**config.mk**
```make
export PLATFORM = ihp-sg13g2
export DESIGN_NAME = sar_seeker
export DESIGN_NICKNAME = d
export VERILOG_FILES = /design/src/rtl/sar_seeker.sv
export SDC_FILE = /design/constraint.sdc
export NUM_CORES = 1
export LEC_CHECK = 0
export ABC_AREA = 1
export BUFFER_PORTS_ARGS = -buffer_cell sg13g2_buf_2
export CAP_MARGIN = 15
export CORE_AREA = 24 24 87 90
export DETAILED_ROUTE_END_ITERATION = 10
export DIE_AREA = 0 0 111 114
export PLACE_DENSITY = 0.83
export RECOVER_POWER = 100
export SLEW_MARGIN = 5
export SYNTH_ARGS = -nofsm -noshare
export SYNTH_HDL_FRONTEND = slang
export SYNTH_SLANG_ARGS = --single-unit
```
**constraint.sdc**
```tcl
create_clock -name clk -period 1.7 [get_ports clk]
set_input_delay 0.085 -clock clk [delete_from_list [all_inputs] [get_ports clk]]
set_output_delay 0.085 -clock clk [all_outputs]
set_load 0.1 [all_outputs]
```
**src/rtl/sar_seeker.sv**
```systemverilog
`default_nettype none
// ============================================================================
// Module   : sar_seeker
// Purpose  : Successive-approximation searcher. It drives trial values to an
//            external "ref < trial" comparator and returns the matching ref.
// Revision : 1.0 - initial release
// ============================================================================
module sar_seeker #(
    parameter int WIDTH  = 8,
    parameter int SETTLE = 1
) (
    input  logic             clk,
    input  logic             rst_n,
    input  logic             start,
    input  logic             abort,
    input  logic             cmp_lt,
    output logic [WIDTH-1:0] trial,
    output logic             busy,
    output logic             done,
    output logic [WIDTH-1:0] result
);

    localparam int CNT_W = (SETTLE > 0) ? $clog2(SETTLE + 1) : 1;
    localparam int IDX_W = (WIDTH > 1) ? $clog2(WIDTH) : 1;

    localparam logic [CNT_W-1:0] c_cnt_load = CNT_W'(SETTLE);
    localparam logic [CNT_W-1:0] c_cnt_one  = CNT_W'(1);
    localparam logic [IDX_W-1:0] c_idx_msb  = IDX_W'(WIDTH - 1);
    localparam logic [IDX_W-1:0] c_idx_one  = IDX_W'(1);
    localparam logic [WIDTH-1:0] c_one      = WIDTH'(1);
    localparam logic [WIDTH-1:0] c_msb      = c_one << (WIDTH - 1);

    typedef enum logic [0:0] {
        ST_IDLE  = 1'b0,
        ST_PROBE = 1'b1
    } state_t;

    state_t           r_state,  w_state_nxt;
    logic [WIDTH-1:0] r_trial,  w_trial_nxt;
    logic [IDX_W-1:0] r_idx,    w_idx_nxt;
    logic [CNT_W-1:0] r_cnt,    w_cnt_nxt;
    logic             r_busy,   w_busy_nxt;
    logic             r_done,   w_done_nxt;
    logic [WIDTH-1:0] r_result, w_result_nxt;

    // Bit currently under test, and the trial with that bit resolved.
    logic [WIDTH-1:0] w_bit;
    logic [WIDTH-1:0] w_resolved;

    assign w_bit      = c_one << r_idx;
    assign w_resolved = cmp_lt ? (r_trial & ~w_bit) : r_trial;

    always_comb begin
        w_state_nxt  = r_state;
        w_trial_nxt  = r_trial;
        w_idx_nxt    = r_idx;
        w_cnt_nxt    = r_cnt;
        w_busy_nxt   = r_busy;
        w_done_nxt   = 1'b0;
        w_result_nxt = r_result;

        case (r_state)
            ST_IDLE: begin
                // A simultaneous abort suppresses the start.
                if (start && !abort) begin
                    w_state_nxt = ST_PROBE;
                    w_trial_nxt = c_msb;
                    w_idx_nxt   = c_idx_msb;
                    w_cnt_nxt   = c_cnt_load;
                    w_busy_nxt  = 1'b1;
                end
            end
            ST_PROBE: begin
                if (abort) begin
                    w_state_nxt = ST_IDLE;
                    w_trial_nxt = '0;
                    w_busy_nxt  = 1'b0;
                end else if (r_cnt != '0) begin
                    w_cnt_nxt = r_cnt - c_cnt_one;
                end else if (r_idx != '0) begin
                    w_trial_nxt = w_resolved | (w_bit >> 1);
                    w_idx_nxt   = r_idx - c_idx_one;
                    w_cnt_nxt   = c_cnt_load;
                end else begin
                    w_state_nxt  = ST_IDLE;
                    w_result_nxt = w_resolved;
                    w_done_nxt   = 1'b1;
                    w_busy_nxt   = 1'b0;
                    w_trial_nxt  = '0;
                end
            end
            default: begin
                w_state_nxt = ST_IDLE;
            end
        endcase
    end

    always_ff @(posedge clk or negedge rst_n) begin
        if (!rst_n) begin
            r_state  <= ST_IDLE;
            r_trial  <= '0;
            r_idx    <= '0;
            r_cnt    <= '0;
            r_busy   <= 1'b0;
            r_done   <= 1'b0;
            r_result <= '0;
        end else begin
            r_state  <= w_state_nxt;
            r_trial  <= w_trial_nxt;
            r_idx    <= w_idx_nxt;
            r_cnt    <= w_cnt_nxt;
            r_busy   <= w_busy_nxt;
            r_done   <= w_done_nxt;
            r_result <= w_result_nxt;
        end
    end

    assign trial  = r_trial;
    assign busy   = r_busy;
    assign done   = r_done;
    assign result = r_result;

endmodule
`default_nettype wire

```
-- Word-level counts from Yosys, hierarchy flattened
Cells that the tools add are included.
- register bits after elaboration: 23
- output and inout bits: 18
- bits of input ports: 5
- logic and storage cells: 59
- shift-type cells: 1
- $add $sub $neg: 2
- multiplexer cells: 28
- reductions and logical operators: 8
- eq/ne operators: 6
- bitwise logic cells: 7
- operator list (cell ; number):
    $mux W8 ; 5
    $pmux W8 S2 ; 1
    $mux W1 ; 14
    $mux W3 ; 4
    $and A8 B8 Y8 ; 1
    $not A8 Y8 ; 1
    $or A8 B7 Y8 ; 1
    $reduce_and A4 Y1 ; 2
    $shl A1 B3 Y8 const A ; 1
    $ne A2 B2 Y1 const B ; 3
    $ne A3 B3 Y1 const B ; 2
    $pmux W1 S2 ; 3
    $pmux W3 S2 ; 1
    $not A1 Y1 ; 4
    $reduce_and A2 Y1 ; 2
    $reduce_and A3 Y1 ; 1
    $reduce_bool A3 Y1 ; 1
    $sub A3 B1 Y3 const B ; 1
    $ne A2 B1 Y1 const B ; 1
    $logic_and A1 B1 Y1 ; 1
    $logic_not A1 Y1 ; 1
    $sub A1 B1 Y1 const B ; 1

-- Longest topological paths before layout
Gate-level depths: netlist of the first run.
- word-level depth: 9
- gate-level depth with buffers: 7
- gate-level depth less buffers: 7

-- Worst setup path before layout of the first run
OpenSTA, ideal clock, no wires.
- path kind: register to register
- start point: reg r_state
- end point: reg r_result[7], in the netlist result[7]
- path buffers: 1
- clock period less this slack: 0.908 ns
- arrival time: 0.781 ns
- library setup time: 0.127 ns
- required time: 1.573 ns
- cell stages (with the launch flop): 8
- slack: 0.792 ns
- path through: dfrbpq_1 -> inv_4 -> nor2_2 -> inv_2 -> nor3_2 -> buf_8 -> nand2_2 -> o21ai_1
- word-level cells in the longest chain between the ends: 1
- ends and longest elaborated chain (what ; RTL line ; text):
    from (decl) ; 38 ; state_t r_state, w_state_nxt;
    from (signal assigned) ; 108 ; r_state <= w_state_nxt;
    $reduce_and A4 Y1 (no source line) ; -- ;
    to (signal assigned) ; 114 ; r_result <= w_result_nxt;
    to (decl) ; 44 ; logic [WIDTH-1:0] r_result, w_result_nxt;
No other way between the ends.
A chain may end at the register's enable or synchronous reset.

-- Worst setup path after layout of the first run
- start point: reg r_state
- end point: reg r_result[2], in the netlist result[2]
The elaborated chain is that of the path after synthesis.

==> results of run 1 <==
power breakdown:
part           switching (mW)  total (mW)  internal, mW
Sequential              0.101        1.11          1.01
Clock                   0.111       0.172        0.0607
Combinational           0.779       0.965         0.187
Total                   0.991        2.25          1.26
final timing paths:
check / slack (ns) / end / cells past startpoint / from
min reg2reg: 0.31 / result[4]$_DFFE_PN0P_ / 2 / result[4]$_DFFE_PN0P_
min: 0.16 / result[6]$_DFFE_PN0P_ / 1 / rst_n
max in group asynchronous: 1.10 / r_idx[2]$_DFFE_PN0P_ / 3 / rst_n
max reg2reg: 0.44 / result[2]$_DFFE_PN0P_ / 7 / r_state$_DFF_PN0_
min in group clk: 0.17 / r_idx[0]$_DFFE_PN0P_ / 4 / abort
max: 0.44 / result[2]$_DFFE_PN0P_ / 7 / r_state$_DFF_PN0_
per-layer routing:
layer | wire length [microns] | up-vias | global-route usage | part of all wire
Metal1 | - | 524 | - | -
Metal2 | 1870 | 437 | 0.117 | 0.50
Metal3 | 1750 | 19 | 0.0705 | 0.47
Metal4 | 97 | 0 | 0 | 0.026
Metal5 | 0 | - | 0 | 0
synth_stat cells:
master,instances
nor3_2,1
a21oi_1,9
nor2_2,3
inv_4,1
o21ai_1,5
nand2b_1,2
inv_1,8
dfrbpq_1,23
buf_8,1
nor2b_1,2
nor3_1,1
inv_2,1
nand2_1,57
buf_1,1
nor2_1,10
nand3_1,11
nand2_2,3
registers in the layout, indices dropped and copies added, names as in the netlist:
| register | cells |
|---|---|
| r_idx | 3 |
| busy | 1 |
| done | 1 |
| result | 8 |
| r_state | 1 |
| trial | 8 |
| r_cnt | 1 |
critical path, cell delays in order, from the launching register on:
cell	delay, ns
dfrbpq_1	0.24
inv_1	0.09
nor2_1	0.13
inv_2	0.04
nor3_1	0.27
buf_1	0.22
nor2_1	0.07
a21oi_1	0.07
layout make-up:
cell class	instances	share of cell area
clock buffers	5	0.0199
clock inverters	1	0.00239
inverters	10	0.0247
multi-input cells	104	0.363
flip-flops and latches	23	0.495
repair buffers	29	0.0949
through the flow:
| stage | worst slack, ns | hold WS [ns] | cells |
|---|---|---|---|
| 2_1_floorplan | 0.792 | 0.182 | 139 |
| 3_3_place_gp | 0.625 | 0.280 | 166 |
| 3_5_place_dp | 0.620 | 0.292 | 166 |
| 4_1_cts | 0.592 | 0.0863 | 172 |
| 5_1_grt | 0.290 | 0.140 | 172 |
| 6_report | 0.442 | 0.158 | 172 |
kinds of logic after synthesis:
family | synth area share
buf+inv | 0.0449
compound gates | 0.0617
flops | 0.547
simple gates | 0.346
==> metrics.md, run 1 <==
| Metric | Value |
|---|---|
| Wire per inst | `21.6 microns` |
| TritonCTS clock tree | `built` |
| ANT nets after route | `0` |
| Register area share after synthesis | `0.547` |
| Synth Area per Inst | `around 15 sq um` |
| Core box area | `between 3000 and 4000 sq um` |
| Register area | `around 1100 sq um` |
| Synth Register Bits | `23` |
| Area of the multi-input gates | `between 800 and 900 sq um` |
| First-pass GRT wire length | `slightly above 6000 microns` |
| Yosys warning count | `1` |
| Fin crit period | `around 1.3 ns` |
| Utilization after layout | `0.598` |
| Post-synthesis instance total | `about 140` |
| Die Wd | `111 microns` |
| Clock latency on the worst-skew pair | `approximately 0.20 ns` |
| Status | `finished clean` |
| CP max FO | `8` |
| GRT Util Overall | `0.0454` |
| RSZ-0062 raised after global routing | `no` |
| Drt pass-1 iters | `4` |
| Share of cells above drive strength 1 | `0.0756` |
| Synth-to-Final Area Change | `10.5%` |
| Synth top area share | `0.547` |
| Worst slew pin tran | `0.429 ns` |
| Vias per cell | `between 5 and 6` |
| Setup Buffers After CTS | `0` |
| CTS Hold Bufs | `0` |
| Area leader, netlist | `dfrbpq_1` |
| Clock buffer depth | `2` |
| GPL Wtd Cong | `roughly 0.5` |
| Clock skew | `0.0109 ns` |
| Reg clk slew, reported paths | `approximately 0.07 ns` |
| Power Density | `just under 1000 nW/um^2` |
| Placed inst area | `around 2300 sq um` |
| Vias in the first global route | `just over 1000` |
| TNS Setup | `0 ns` |
| Pwr Total | `between 2 and 2.5 mW` |
| Die height | `~110 microns` |
| Hold Crit Class | `input pin to asynchronous set/reset pin` |
| CTS sink cnt | `23` |
| Final Cycle Share | `0.740` |
| Grt total ovfl | `0` |
| Leading cell type in the layout, fill and taps excluded | `nand2_1` |
| Max-Cap Viols | `0` |
| Final nets | `178` |
| Num rows | `16` |
| Final setup viols | `0` |
| Critical path class | `flop to flop` |
| Arrival time at the worst endpoint | `roughly 1.3 ns` |
| Worst Path Required | `roughly 1.8 ns` |
| Final Max Slew Viols | `0` |
| Slew HR | `0.829` |
| Commonest non-fill, non-tap cells in the layout | `58 x nand2_1, 26 x buf_1, 23 x dfrbpq_1` |
| Setup crit end kind | `flop` |
| TritonCTS Buffers | `5` |
| Die Area | `between 10000 and 15000 sq um` |
| Initial core utilization | `0.542` |
| Final hold violations | `0` |
| # port buffers | `22` |
| CTS H-tree lvls | `2` |
| Routed vias | `between 900 and 1000` |
| Post-route cell area | `around 2300 sq um` |
| Leakage Power | `around 100 nW` |
| Synth Cell Area | `between 2000 and 2500 sq um` |
| Synth area leaders | `dfrbpq_1 55%, nand2_1 20%, nand3_1 4.8%` |
| Unique masters post-synth | `17` |
| # fillers | `between 200 and 250` |
| Post-detail-place hpwl | `between 2000 and 3000 microns` |
| Achievable Freq | `just under 800 MHz` |
| Ports | `23` |
| Antenna violations before repair | `0` |
| Largest net degree at the start of global routing | `9` |
| Post-CTS sizing | `0` |
| Max-fanout violation count | `0` |
| Final WL | `about 3700 microns` |
| DR DRC count | `0` |
| Mapped Nets | `~140` |
| Root Driver | `buf_2` |
| Ant diodes | `0` |
| CP Launch Type | `flop` |
| Iter 0 DRT Violations | `between 90 and 100` |
| Peak supply drop | `roughly 6.7 mV` |
| TAP cells | `0` |
(Power assumes the default switching activity.)
==> inputs of run 2 (changes only) <==
==> constraint.sdc (replaced) <==
create_clock -name clk -period 1.2 [get_ports clk]
set_input_delay 0.06 -clock clk [delete_from_list [all_inputs] [get_ports clk]]
set_output_delay 0.06 -clock clk [all_outputs]
set_load 0.1 [all_outputs]
==> run 2 against run 1 <==
Net effect: die area unchanged; flip-flop and latch count unchanged; register-to-register slack got worse by 0.26 ns; non-clock buffer count unchanged; critical path depth unchanged; hold slack about the same; maximum frequency increased by 23%; sequential share of layout area decreased by 0.35 points; sequential power increased by 42%.
==> metrics.md, run 2 (synthesis results as in run 1) <==
| Metric | Value |
|---|---|
| Post-CTS sizing | `0 (unchanged)` |
| Slew HR | `0.829 (about the same)` |
| Die Area | `12700 sq um (unchanged)` |
| Drt pass-1 iters | `4 (unchanged)` |
| Placed inst area | `2280 sq um (unchanged)` |
| Hold path cells | `4` |
| DR DRC count | `0 (unchanged)` |
| WL Metal2 | `1980 microns (was 1870 microns)` |
| CP Launch Type | `flop (unchanged)` |
| TritonCTS clock tree | `built (unchanged)` |
| CTS H-tree lvls | `2 (unchanged)` |
| ANT nets after route | `0 (unchanged)` |
| Die Wd | `111 microns (unchanged)` |
| GPL Wtd Cong | `0.504 (was 0.505)` |
| Final WL | `3860 microns (was 3720 microns)` |
| Hold Path Sink | `r_idx[2]$_DFFE_PN0P_` |
| Ports | `23 (unchanged)` |
| Core box area | `3800 sq um (unchanged)` |
| R2R Setup Slk | `0.18 ns (was 0.44 ns)` |
| Clock buffer depth | `2 (unchanged)` |
| Power Density | `1400 nW/um^2 (was 987 nW/um^2)` |
| Vias per cell | `5.60 (was 5.70)` |
| Final Max Slew Viols | `0 (unchanged)` |
| Antenna violations before repair | `0 (unchanged)` |
| CTS Hold Bufs | `0 (unchanged)` |
| Register area | `1130 sq um (unchanged)` |
| Grt total ovfl | `0 (unchanged)` |
| Hold slack | `0.158 ns (about the same)` |
| Place WS | `0.209 ns (was 0.620 ns)` |
| # port buffers | `22 (unchanged)` |
| TNS Setup | `0 ns (unchanged)` |
| Clock latency on the worst-skew pair | `0.20 ns (about the same)` |
| TAP cells | `0 (unchanged)` |
| Status | `finished clean (unchanged)` |
| Routed vias | `963 (was 980)` |
| Synth-to-Final Area Change | `11.3% (was 10.5%)` |
| Worst Path Required | `1.29 ns (was 1.77 ns)` |
| Max-fanout violation count | `0 (unchanged)` |
| Highest metal used | `Metal4 (unchanged)` |
| CP max FO | `6 (was 8)` |
| R2R cell count | `7 (unchanged)` |
| Final Cycle Share | `0.849 (was 0.740)` |
| Num rows | `16 (unchanged)` |
| CTS sink cnt | `23 (unchanged)` |
| WP buf/inv | `2 (was 3)` |
| # fillers | `218 (was 229)` |
| Peak supply drop | `13.7 mV (was 6.71 mV)` |
| TritonCTS Buffers | `5 (unchanged)` |
| Worst r2r src | `r_state$_DFF_PN0_ (unchanged)` |
| Utilization after layout | `0.603 (was 0.598)` |
| Max-Cap Viols | `0 (unchanged)` |
| Clock skew | `0.00659 ns (was 0.0109 ns)` |
| Cell repeated most along the worst path | `nand2_1 (was nor2_1)` |
| WL Metal4 | `116 microns (was 97 microns)` |
| Commonest non-fill, non-tap cells in the layout | `58 x nand2_1, 26 x buf_1, 23 x dfrbpq_1 (unchanged)` |
| Wire per inst | `22.5 microns (was 21.6 microns)` |
| Area of the multi-input gates | `836 sq um (was 826 sq um)` |
| CP max stage cell | `dfrbpq_1 (was nor3_1)` |
| Setup crit end kind | `flop (unchanged)` |
| WL Metal3 | `1770 microns (was 1750 microns)` |
| RSZ-0062 raised after global routing | `no (unchanged)` |
| Largest net degree at the start of global routing | `9 (unchanged)` |
| Worst slew pin tran | `0.429 ns (about the same)` |
| GRT Util Overall | `0.0461 (was 0.0454)` |
| Leakage Power | `101 nW (was 100 nW)` |
| Critical path class | `flop to flop (unchanged)` |
| Share of cells above drive strength 1 | `0.0930 (was 0.0756)` |
| Setup Buffers After CTS | `0 (unchanged)` |
| Cells along the critical path | `inv_4 > nor2_2 > nand2_1 > nand2_2 > buf_1 > a21oi_1 > nand2_1 (was inv_1 > nor2_1 > inv_2 > nor3_1 > buf_1 > nor2_1 > a21oi_1)` |
| Vias in the first global route | `987 (was 1027)` |
| Final setup margin | `0.181 ns (was 0.442 ns)` |
| Hold Crit Class | `input pin to flop (was input pin to asynchronous set/reset pin)` |
| First-pass GRT wire length | `6220 microns (was 6180 microns)` |
| Critical path's top delay family | `simple AND/OR/NAND/NOR gates (unchanged)` |
| Min-delay src | `abort` |
| Initial core utilization | `0.542 (unchanged)` |
| Leading cell type in the layout, fill and taps excluded | `nand2_1 (unchanged)` |
| Root Driver | `buf_2 (unchanged)` |
| Post-route cell area | `2290 sq um (was 2280 sq um)` |
| Reg clk slew, reported paths | `0.07 ns (about the same)` |
| Final setup viols | `0 (unchanged)` |
| Max incr delay on CP | `0.26 ns (was 0.27 ns)` |
| Ant diodes | `0 (unchanged)` |
| Post-detail-place hpwl | `3080 microns (was 2980 microns)` |
| Final nets | `178 (unchanged)` |
| Arrival time at the worst endpoint | `1.11 ns (was 1.33 ns)` |
| R2r endpoint | `trial[7]$_DFFE_PN0P_ (was result[2]$_DFFE_PN0P_)` |
| Fin crit period | `1.02 ns (was 1.26 ns)` |
| Achievable Freq | `981 MHz (was 795 MHz)` |
| Iter 0 DRT Violations | `52 (was 96)` |
| Die height | `114 microns (unchanged)` |
| Final hold violations | `0 (unchanged)` |
==> run 2: how the worst max path moves through the flow <==
stage	startpoint	end	slack, ns	depth (start not counted)
finish	r_state$_DFF_PN0_	trial[7]$_DFFE_PN0P_	0.18	7
CTS	r_state$_DFF_PN0_	trial[7]$_DFFE_PN0P_	0.17	7
global placement	r_state$_DFF_PN0_	result[0]$_DFFE_PN0P_	0.23	7
detailed placement	r_state$_DFF_PN0_	result[0]$_DFFE_PN0P_	0.21	7
floorplan	r_state$_DFF_PN0_	result[7]$_DFFE_PN0P_	0.29	7
global route	r_state$_DFF_PN0_	trial[5]$_DFFE_PN0P_	0.05	7
==> run 2: metrics by stage <==
step           power [mW]  instances
2_1_floorplan        2.72        139
3_3_place_gp         3.02        166
3_5_place_dp         3.06        166
4_1_cts              3.29        172
5_1_grt              3.41        172
6_report             3.21        172
==> run 2: where the power goes <==
part           switching [mW]  internal, mW
clock                   0.154        0.0858
combinational            1.12         0.270
sequential              0.155          1.43
total                    1.43          1.79
==> run 2: metal layers <==
metal / global-route usage / vias to the layer above
Metal1: - / 522
Metal2: 0.117 / 413
Metal3: 0.0730 / 28
Metal4: 0 / 0
Metal5: 0 / -
==> run 2: tightest hold or removal path, stage by stage <==
cell	delay, ns
buf_2	0.07
a21oi_1	0.10
nand3_1	0.07
nand2_1	0.04
==> run 2: cell type report <==
cell class | instances | share of cell area
Inverter | 10 | 0.0269
Clock buffer | 5 | 0.0198
Multi-Input combinational cell | 104 | 0.365
Sequential cell | 23 | 0.492
Clock inverter | 1 | 0.00238
Timing Repair Buffer | 29 | 0.0942
==> inputs of run 3 (changes only) <==
==> constraint.sdc (replaced) <==
create_clock -name clk -period 1.01 [get_ports clk]
set_input_delay 0.0505 -clock clk [delete_from_list [all_inputs] [get_ports clk]]
set_output_delay 0.0505 -clock clk [all_outputs]
set_load 0.1 [all_outputs]
==> run 3 against run 2 <==
Net effect: cell count rose by 1.7%; maximum frequency rose by 11%; via count rose by 3.1%; power rose by 21%; clock power rose by 20%; wire length fell by 2.1%; critical path depth rose by 1; largest power group unchanged.
==> metrics.md, run 3 (synthesis results as in run 1) <==
| Metric | Value |
|---|---|
| Clock buffer depth | `2 (unchanged)` |
| Ports | `23 (unchanged)` |
| Final nets | `181 (was 178)` |
| Hold Path Sink | `r_idx[2]$_DFFE_PN0P_ (unchanged)` |
| Leading cell type in the layout, fill and taps excluded | `nand2_1 (unchanged)` |
| TritonCTS clock tree | `built (unchanged)` |
| Power Density | `1650 nW/um^2 (was 1400 nW/um^2)` |
| Max incr delay on CP | `0.23 ns (was 0.26 ns)` |
| Routed vias | `993 (was 963)` |
| ANT nets after route | `0 (unchanged)` |
| Vias in the first global route | `1035 (was 987)` |
| First-pass GRT wire length | `6120 microns (was 6220 microns)` |
| Peak supply drop | `14.4 mV (was 13.7 mV)` |
| Switching Share | `0.443 (was 0.444)` |
| Share of cells above drive strength 1 | `0.143 (was 0.0930)` |
| Setup crit end kind | `flop (unchanged)` |
| Die Wd | `111 microns (unchanged)` |
| Initial core utilization | `0.542 (unchanged)` |
| CP max FO | `8 (was 6)` |
| Comb pwr share | `0.442 (was 0.432)` |
| TNS Setup | `0 ns (unchanged)` |
| Root Driver | `buf_2 (unchanged)` |
| Final WL | `3780 microns (was 3860 microns)` |
| Worst r2r src | `r_state$_DFF_PN0_ (unchanged)` |
| Grt total ovfl | `0 (unchanged)` |
| Final setup margin | `0.0893 ns (was 0.181 ns)` |
| Hold path cells | `4 (unchanged)` |
| Worst slew pin tran | `0.436 ns (was 0.429 ns)` |
| Die Area | `12700 sq um (unchanged)` |
| R2R cell count | `8 (was 7)` |
| DR DRC count | `0 (unchanged)` |
| Place WS | `0.0385 ns (was 0.209 ns)` |
| # port buffers | `22 (unchanged)` |
| Max-Cap Viols | `0 (unchanged)` |
| Synth-to-Final Area Change | `14.1% (was 11.3%)` |
| TritonCTS Buffers | `5 (unchanged)` |
| Cell Int Power | `2.16 mW (was 1.79 mW)` |
| Sequential share of power | `0.484 (was 0.493)` |
| Clock latency on the worst-skew pair | `0.20 ns (about the same)` |
| R2r endpoint | `trial[0]$_DFFE_PN0P_ (was trial[7]$_DFFE_PN0P_)` |
| Post-detail-place hpwl | `3030 microns (was 3080 microns)` |
| TAP cells | `0 (unchanged)` |
| Die height | `114 microns (unchanged)` |
| NetSw | `1.72 mW (was 1.43 mW)` |
| Final setup viols | `0 (unchanged)` |
| Core box area | `3800 sq um (unchanged)` |
| CP max stage cell | `dfrbpq_2 (was dfrbpq_1)` |
| Status | `finished clean (unchanged)` |
| Slew HR | `0.826 (was 0.829)` |
| RSZ-0062 raised after global routing | `no (unchanged)` |
| Leakage Power | `98.5 nW (was 101 nW)` |
| Final Max Slew Viols | `0 (unchanged)` |
| Min-delay src | `abort (unchanged)` |
| CTS sink cnt | `23 (unchanged)` |
| Critical path class | `flop to flop (unchanged)` |
| R2R Setup Slk | `0.09 ns (was 0.18 ns)` |
| Fin crit period | `0.921 ns (was 1.02 ns)` |
| CTS H-tree lvls | `2 (unchanged)` |
| Iter 0 DRT Violations | `66 (was 52)` |
| Largest net degree at the start of global routing | `9 (unchanged)` |
| Max-fanout violation count | `0 (unchanged)` |
| GPL Wtd Cong | `0.509 (was 0.504)` |
| Commonest non-fill, non-tap cells in the layout | `57 x nand2_1, 25 x buf_1, 20 x dfrbpq_1 (was 58 x nand2_1, 26 x buf_1, 23 x dfrbpq_1)` |
| Final Cycle Share | `0.912 (was 0.849)` |
| Hold Crit Class | `input pin to flop (unchanged)` |
| Antenna violations before repair | `0 (unchanged)` |
| Critical path's top delay family | `simple AND/OR/NAND/NOR gates (unchanged)` |
| Ant diodes | `0 (unchanged)` |
| Clock skew | `0.0102 ns (was 0.00659 ns)` |
| Num rows | `16 (unchanged)` |
| Reg clk slew, reported paths | `0.07 ns (about the same)` |
| Wire per inst | `21.6 microns (was 22.5 microns)` |
| Achievable Freq | `1090 MHz (was 981 MHz)` |
| GRT Util Overall | `0.0453 (was 0.0461)` |
| CTS Hold Bufs | `0 (unchanged)` |
| Arrival time at the worst endpoint | `1.01 ns (was 1.11 ns)` |
| Worst Path Required | `1.10 ns (was 1.29 ns)` |
| Utilization after layout | `0.618 (was 0.603)` |
| Clock Power Share | `0.074 (was 0.075)` |
| WP buf/inv | `2 (unchanged)` |
| CP Launch Type | `flop (unchanged)` |
| Drt pass-1 iters | `4 (unchanged)` |
| Final hold violations | `0 (unchanged)` |
| Cells along the critical path | `inv_4 > nor2_2 > nand2_1 > nand2_2 > nor2_2 > buf_4 > nand2_1 > nand2_1 (was inv_4 > nor2_2 > nand2_1 > nand2_2 > buf_1 > a21oi_1 > nand2_1)` |
| Cell repeated most along the worst path | `nand2_1 (unchanged)` |
| Vias per cell | `5.67 (was 5.60)` |
[run 3: power by group through the flow]
| stage | clock network (mW) | registers [mW] | logic, mW |
|---|---|---|---|
| finish | 0.287 | 1.88 | 1.72 |
| detailed placement | 0 | 1.90 | 1.76 |
| floorplan | 0 | 2.68 | 0.548 |
| global route | 0.329 | 1.91 | 1.85 |
| global placement | 0 | 1.88 | 1.73 |
| CTS | 0.294 | 1.87 | 1.77 |
[run 3: repair_timing]
item	in CTS	in global routing
setup buffers	0	1
endpoints found under the hold margin	0	0
setup endpoints to repair	0	15
gates resized for setup	0	7
[run 3: how the worst max path moves through the flow]
stage / from / to / slack [ns] / cells after the start
after global placement: r_state$_DFF_PN0_ / trial[2]$_DFFE_PN0P_ / 0.10 / 6
after global routing: r_state$_DFF_PN0_ / result[0]$_DFFE_PN0P_ / 0.006 / 7
final: r_state$_DFF_PN0_ / trial[0]$_DFFE_PN0P_ / 0.09 / 8
after detailed placement: r_state$_DFF_PN0_ / result[0]$_DFFE_PN0P_ / 0.04 / 7
after floorplan: r_state$_DFF_PN0_ / result[7]$_DFFE_PN0P_ / 0.10 / 7
after CTS: r_state$_DFF_PN0_ / result[0]$_DFFE_PN0P_ / 0.008 / 7
[run 3: metal layers]
layer / wire length, microns / GRT usage
Metal2: 1890 / 0.107
Metal3: 1830 / 0.0776
Metal4: 66 / 0
Metal5: 0 / 0
[run 3: area by class of cell]
class                           instances  area [sq um]
Fill cell                             221          1450
Sequential cell                        23          1130
Multi-Input combinational cell        104           844
Timing Repair Buffer                   32           261
Inverter                               10          61.7
Clock buffer                            5          45.4
Clock inverter                          1          5.44
[run 3: through the flow]
stage                     total power [mW]  hold slack [ns]  std cells  area [sq um]
final                                 3.88            0.130        175          2350
after detailed placement              3.65            0.287        168          2300
after global routing                  4.09            0.125        175          2350
after floorplan                       3.23            0.148        139          2060
after global placement                3.61            0.282        168          2300
after CTS                             3.93           0.0743        174          2350
[run 3: tightest hold or removal path, cell delays in order]
cell and delay, ns:
buf_2 0.07, a21oi_1 0.09, nand3_1 0.07, nand2_1 0.04
